[src/rtl/reg_file_p.sv]
// Parametrised multi-port register file with optional zero register,
// same-cycle write bypass and a sequenced whole-array clear.
module reg_file_p #(
  parameter int WIDTH   = 8,
  parameter int AW      = 4,
  parameter int NREAD   = 2,
  parameter int ZERO_R0 = 0,
  parameter int BYPASS  = 0
) (
  input  logic                   clk,
  input  logic                   rst_n,
  input  logic                   RegWrite,
  input  logic [AW-1:0]          write_register,
  input  logic [WIDTH-1:0]       data_in,
  input  logic [NREAD*AW-1:0]    raddr,
  output logic [NREAD*WIDTH-1:0] data_out,
  input  logic                   clear_req,
  output logic                   clear_busy,
  output logic                   clear_done,
  output logic                   write_dropped
);

  localparam int DEPTH = 2 ** AW;

  localparam logic IDLE  = 1'b0;
  localparam logic CLEAR = 1'b1;

  localparam logic [AW-1:0] LAST = AW'(DEPTH - 1);

  logic              state;
  logic [AW-1:0]     cnt;
  logic [WIDTH-1:0]  mem [DEPTH];

  logic zero_on;
  logic byp_on;
  logic wr_ok;

  assign zero_on = (ZERO_R0 != 0);
  assign byp_on  = (BYPASS != 0) && RegWrite
                && (state == IDLE);
  assign wr_ok   = RegWrite && (state == IDLE)
                && !(zero_on && (write_register == '0));

  always_ff @(posedge clk) begin
    if (!rst_n) begin
      for (int i = 0; i < DEPTH; i++)
        mem[i] <= '0;
      state         <= IDLE;
      cnt           <= '0;
      clear_busy    <= 1'b0;
      clear_done    <= 1'b0;
      write_dropped <= 1'b0;
    end else begin
      clear_done    <= 1'b0;
      write_dropped <= 1'b0;
      case (state)
        IDLE: begin
          // a write on the request edge still lands
          if (wr_ok)
            mem[write_register] <= data_in;
          if (clear_req) begin
            state      <= CLEAR;
            cnt        <= '0;
            clear_busy <= 1'b1;
          end
        end
        CLEAR: begin
          mem[cnt]      <= '0;
          cnt           <= cnt + 1'b1;
          write_dropped <= RegWrite;
          if (cnt == LAST) begin
            state      <= IDLE;
            clear_busy <= 1'b0;
            clear_done <= 1'b1;
          end
        end
        default: state <= IDLE;
      endcase
    end
  end

  for (genvar g = 0; g < NREAD; g++) begin : g_rd
    logic [AW-1:0]    ra;
    logic [WIDTH-1:0] rd;

    assign ra = raddr[g*AW +: AW];

    always_comb begin
      rd = mem[ra];
      if (zero_on && (ra == '0))
        rd = '0;
      else if (byp_on && (ra == write_register))
        rd = data_in;
    end

    assign data_out[g*WIDTH +: WIDTH] = rd;
  end

endmodule

[config.mk]
export PLATFORM = asap7
export DESIGN_NAME = reg_file_p
export DESIGN_NICKNAME = d
export VERILOG_FILES = /design/src/rtl/reg_file_p.sv
export SDC_FILE = /design/constraint.sdc
export NUM_CORES = 1
export LEC_CHECK = 0
export ABC_CLOCK_PERIOD_IN_PS = 360
export BUFFER_PORTS_ARGS = -buffer_cell BUFx2_ASAP7_75t_R
export CAP_MARGIN = 15
export CORE_MARGIN = 1.2
export CORE_UTILIZATION = 55
export CORNER = TC
export DETAILED_ROUTE_END_ITERATION = 8
export GPL_ROUTABILITY_DRIVEN = 0
export PLACE_DENSITY = 0.8
export SKIP_LAST_GASP = 1
export SYNTH_ARGS = -nofsm -noshare
export SYNTH_HDL_FRONTEND = slang
export SYNTH_SLANG_ARGS = --single-unit
[constraint.sdc]
# times in ps, capacitances in fF
create_clock -name clk -period 360 [get_ports clk]
set_input_delay 18 -clock clk [delete_from_list [all_inputs] [get_ports clk]]
set_output_delay 18 -clock clk [all_outputs]
set_load 5 [all_outputs]
==> impl_metrics.toml, run 1 <==
[timing]
period_minus_slack_ps = 342
slew_headroom_pct = 38.9
fmax_mhz = 2930
setup_ws_ps = 18.3
finalCritPeriodShare_pct = 94.9
final.setup.tns_ps = 0
rsz0062_at_grt = "no"
final-setup-viol-count = 0
drv_slew = 0
tightest_slew_ps = 195
finalHoldViolCount = 0
skew_ps = 5.88

[clock_network]
cts_max_level = 4
root_buffer = "BUFx4"
numCtsBuffers = 17
clk_pin_slew_ps = 17
cts_tree = "done"
cts_sinks = 136
cts_resized = 0
clockBufferDepth = 2
clkLatencyLatePin_ps = 86

[grt]
grt_pass1_wl_um = 4510
grt_usage_pct = 12.0
grt_pass1_vias = 8035
grt-ovfl-total = 0
grt_max_degree = 65

[route]
drt-total-wl_um = 3020
avgRoutedWirePerCell_um = 2.69
via_per_inst = 8.48
first_pass_iters = 4
wl_m3_um = 1500
num_vias = 9526
ant_nets = 0
drtIter0Drc = 393
drcViolationCount = 0
m4WireLength_um = 366
m2_length_um = 1100

[floorplan]
die_x_um = 17.2
io_pins = 43
dieArea_um2 = 296
core_um2 = 215
die_y_um = 17.2
initial_utilization_pct = 56.0
row_count = 54

[hold_path]
hold_depth = 5
hp-class = "input pin to flip-flop"
hold_path_end = "write_dropped"
hp-start = "RegWrite"

[run_status]
status = "completed"

[logic_synthesis]
ys_types = 29
yosysWarnings = 1
netlist_area_um2 = 120
avgSynthCellArea_um2 = 0.120
synthXorXnorAreaFrac_pct = 0.266
synth_comb_area_leader = "compound AO/OA/AOI/OAI gates"
ys_ff_latch = 136
synth_compound_area_share_pct = 29.8
syn_inst = 1001
synthAdderAreaFrac_pct = 0
ys_seq_area_share_pct = 32.9
synth_simple_gate_area_share_pct = 26.7
syn-num-nets = 1025

[placed_design]
place_area_um2 = 121
place_worst_setup_slack_ps = 27.2
dpl.hpwl_um = 2090
dp.cells = 1082
portBuffers = 42

[worst_setup_path]
cp.depth = 6
path_cells = "BUFx2 -> INVx1 -> OA211x2 -> OA33x2 -> OA211x2 -> BUFx2"
crit_buf_inv = 3
critPathSlowestCell = "INVx1"
crit_type = "input pin to primary output"
cp_data_arrival_time_ps = 324
critPathMaxFanout = 26
rr_worst_depth = 6
crit_path_end_kind = "primary output"
required_ps = 342
crit-reg2reg-capture = "mem[1][1]"
start_kind = "input pin"
rr_startpoint = "state"
slowest_delay_ps = 77
rrSetupSlack_ps = 59
crit_family = "compound AO/OA/AOI/OAI gates"

[cells_and_area]
seq_area_um2 = 39.7
layout.nets = 1027
drive_gt1_share_pct = 28.9
fillers = 1087
mostFrequentLayoutCells = "AO21x1 (153), DFFHQNx1 (136), OA211x2 (130), NAND2x1 (126), INVx1 (111)"
stdcell_count = 1124
final_area_um2 = 128
area_delta_synth_final_pct = 6.36
diodes = 0
final_common_cell = "AO21x1"
multiInputGateArea_um2 = 68.3

[power]
vdd_drop_max_mv = 4.49
cellPowerDensity_nw_per_um2 = 8570
p_leak_nw = 116

[job]
max_cap_violations = 0
==> stage by stage <==
stage / hold WS [ps] / utilization, % / power, mW
finish: 1.62 / 59.6 / 1.10
global route: 0.848 / 59.6 / 1.11
CTS: 0.297 / 59.6 / 1.09
detailed placement: 42.7 / 56.3 / 0.649
global placement: 42.8 / 56.3 / 0.649
floorplan: 21.3 / - / 0.622
==> worst max path at each step <==
stage / from / end / slack [ps]
CTS: mem[14][0] / data_out[0] / 21
finish: raddr[0] / data_out[0] / 18
global placement: raddr[0] / data_out[0] / 32
floorplan: state / mem[15][6] / 74
detailed placement: raddr[0] / data_out[0] / 27
global route: mem[14][0] / data_out[0] / 14
==> report_power, final <==
part | total [mW] | internal, mW | switching (mW)
logic | 0.172 | 0.0667 | 0.105
clock network | 0.460 | 0.226 | 0.234
registers | 0.466 | 0.460 | 0.00605
==> synth_stat cells <==
cell | n | area share (%)
AO21x1 | 153 | 11
DFFHQNx1 | 136 | 33
OA211x2 | 130 | 13
NAND2x1 | 126 | 9.2
INVx1 | 111 | 4.0
AND3x1 | 94 | 6.8
BUFx2 | 71 | 4.3
NOR3x1 | 40 | 5.3
AND2x2 | 21 | 1.5
OR4x1 | 20 | 1.7
NOR2x1 | 18 | 1.3
OA33x2 | 16 | 1.9
AO221x1 | 8 | 0.97
AO211x2 | 6 | 1.2
AO21x2 | 6 | 0.51
BUFx3 | 6 | 0.44
OR2x2 | 6 | 0.44
OR3x1 | 6 | 0.44
AOI211x1 | 5 | 0.73
BUFx6f | 5 | 0.61
AOI21x1 | 4 | 0.39
BUFx12f | 3 | 0.65
OA21x2 | 3 | 0.25
BUFx4f | 2 | 0.19
INVx2 | 1 | 0.048
INVx3 | 1 | 0.061
OAI21x1 | 1 | 0.097
XNOR2x2 | 1 | 0.13
XOR2x2 | 1 | 0.13
==> metal layers <==
| layer | global-route usage (%) | share of wire (%) | up-vias |
|---|---|---|---|
| M1 | - | - | 3535 |
| M4 | 2.58 | 12 | 81 |
| M3 | 24.3 | 50 | 823 |
| M5 | 2.07 | 1.8 | 2 |
| M2 | 29.2 | 36 | 5085 |
| M7 | 0 | 0 | - |
| M6 | 0 | 0 | 0 |
==> cell type report <==
class | count | share of cell area, %
inverter | 113 | 3.89
clock inverter | 15 | 2.22
multi-input combinational | 665 | 53.3
clock buffer | 17 | 2.63
timing repair buffer | 70 | 4.49
tap | 108 | 2.46
sequential | 136 | 31.0
==> tightest hold or removal path: cells and delay by family <==
kind,cells,cell delay [ps]
buffers and inverters,4,69
AND/OR/NAND/NOR,1,15
==> repair_timing <==
action | in CTS | in global routing
hold endpoints to repair | 24 | 0
hold buffers | 10 | 0
setup buffers | 0 | 0
==> sequential cells by signal (all words and copies together) (netlist names) <==
name	flops
write_dropped	1
clear_busy	1
clear_done	1
state	1
cnt	4
mem	128
==> kinds of logic after synthesis <==
kind of cell / Yosys count
AOI/OAI and AO/OA: 332
xor gates and xnor gates: 2
buffers and inverters: 200
DFF: 136
and+or+nand+nor: 331
Power figures use the tool's default switching activity.
==> inputs of run 2 (changes only) <==
CORE_UTILIZATION = 40   (was 55)
PLACE_DENSITY = 0.63   (was 0.8)
==> impl_metrics.toml, run 2 (synthesis gave the netlist of run 1 again) <==
[run_status]
status = "completed"

[hold_path]
hp-start = "data_in[2]"
hp-class = "input pin to flip-flop"

[floorplan]
dieArea_um2 = 390
io_pins = 43
die_y_um = 19.7
die_x_um = 19.7
initial_utilization_pct = 41.0
row_count = 63
core_um2 = 294

[worst_setup_path]
cp_data_arrival_time_ps = 327
worstSetupStartpoint = "mem[14][3]"
required_ps = 342
critPathMaxFanout = 3
crit_path_end_kind = "primary output"
start_kind = "flip-flop"
rr_startpoint = "state"
crit_type = "flip-flop to primary output"

[clock_network]
cts_sinks = 136
postCtsSetupRepairBufs = 0
clk_pin_slew_ps = 16
root_buffer = "BUFx4"
numCtsBuffers = 17
cts_max_level = 4
cts_tree = "done"
clkLatencyLatePin_ps = 89
clockBufferDepth = 2
cts_resized = 0

[grt]
grt_usage_pct = 9.70
grt_pass1_wl_um = 4640
grt-ovfl-total = 0
grt_max_degree = 57
grt_pass1_vias = 7693

[timing]
fmax_mhz = 2900
final-setup-viol-count = 0
finalCritPeriodShare_pct = 95.7
slew_headroom_pct = 51.3
period_minus_slack_ps = 345
final.setup.tns_ps = 0
drv_slew = 0
skew_ps = 9.30
rsz0062_at_grt = "no"
setup_ws_ps = 15.3
finalHoldViolCount = 0
tightest_slew_ps = 156

[placed_design]
place_worst_setup_slack_ps = 42.6
dpl.hpwl_um = 2210
portBuffers = 42

[power]
vdd_drop_max_mv = 3.04
cellPowerDensity_nw_per_um2 = 8620
p_leak_nw = 117

[route]
avgRoutedWirePerCell_um = 2.77
via_per_inst = 8.26
drcViolationCount = 0
drtIter0Drc = 366
first_pass_iters = 6
drt-total-wl_um = 3190
ant_nets = 0
num_vias = 9510

[cells_and_area]
largestRegisters = "mem (128), cnt (4)"
mostFrequentLayoutCells = "AO21x1 (153), DFFHQNx1 (136), OA211x2 (130), NAND2x1 (126), INVx1 (111)"
largest_register_ffs = 128
multiInputGateArea_um2 = 68.3
drive_gt1_share_pct = 29.6
diodes = 0
seq_area_um2 = 39.7
layout.nets = 1036
final_common_cell = "AO21x1"
area_delta_synth_final_pct = 7.52
fillers = 1436
top_register = "mem"

[job]
max_cap_violations = 0
[run 2: changes by cell type in the layout (fill, tap and decap cells not counted), sizes merged]
cell / before / now
INV: 123 / 121
BUF: 87 / 99
CKINVDC: 5 / 4
[run 2: layout make-up]
type	instances	share of cell area, %
clock buffer	20	3.19
sequential	136	30.6
tap	126	2.84
inverter	113	3.85
multi-input combinational	665	52.8
timing repair buffer	79	5.12
clock inverter	12	1.60
[run 2: what timing repair did]
item | 4_1_cts | 5_1_grt
hold endpoints to repair | 12 | 0
setup endpoints to repair | 0 | 0
hold buffers | 11 | 0
[run 2: final timing paths]
check	to	slack (ps)	cells after the start
worst max register to register	mem[9][0]	54	6
worst min register to register	mem[2][1]	72	2
worst min-delay path	mem[15][2]	0.01	3
worst max-delay path	data_out[11]	15	5
[run 2: metrics by stage]
step	cells	power [mW]	cell area (um2)	utilization, %	hold slack, ps
after CTS	1151	1.12	129	44.0	0.382
after floorplan	1001	0.622	120	-	21.3
after detailed placement	1108	0.654	122	41.7	42.7
final	1151	1.12	129	44.0	0.0110
after global routing	1151	1.14	129	44.0	1.02
after global placement	1108	0.654	122	41.7	42.9
[run 2: power by group]
part / internal [mW] / switching (mW)
sequential: 0.460 / 0.00585
combinational: 0.0686 / 0.107
clock: 0.259 / 0.215
total: 0.788 / 0.328
[run 2: metal layers]
| layer | vias up | wire (um) | GRT usage (%) |
|---|---|---|---|
| M1 | 3553 | - | - |
| M2 | 5280 | 1350 | 24.5 |
| M3 | 621 | 1520 | 18.9 |
| M4 | 56 | 265 | 1.79 |
| M5 | 0 | 58 | 1.91 |
| M6 | 0 | 0 | 0 |
| M7 | - | 0 | 0 |
[run 2: critical path, stage by stage (launching register included)]
cell	delay (ps)
DFFHQNx1	76
NAND2x1	14
OA211x2	36
OA33x2	43
OA211x2	40
BUFx2	29
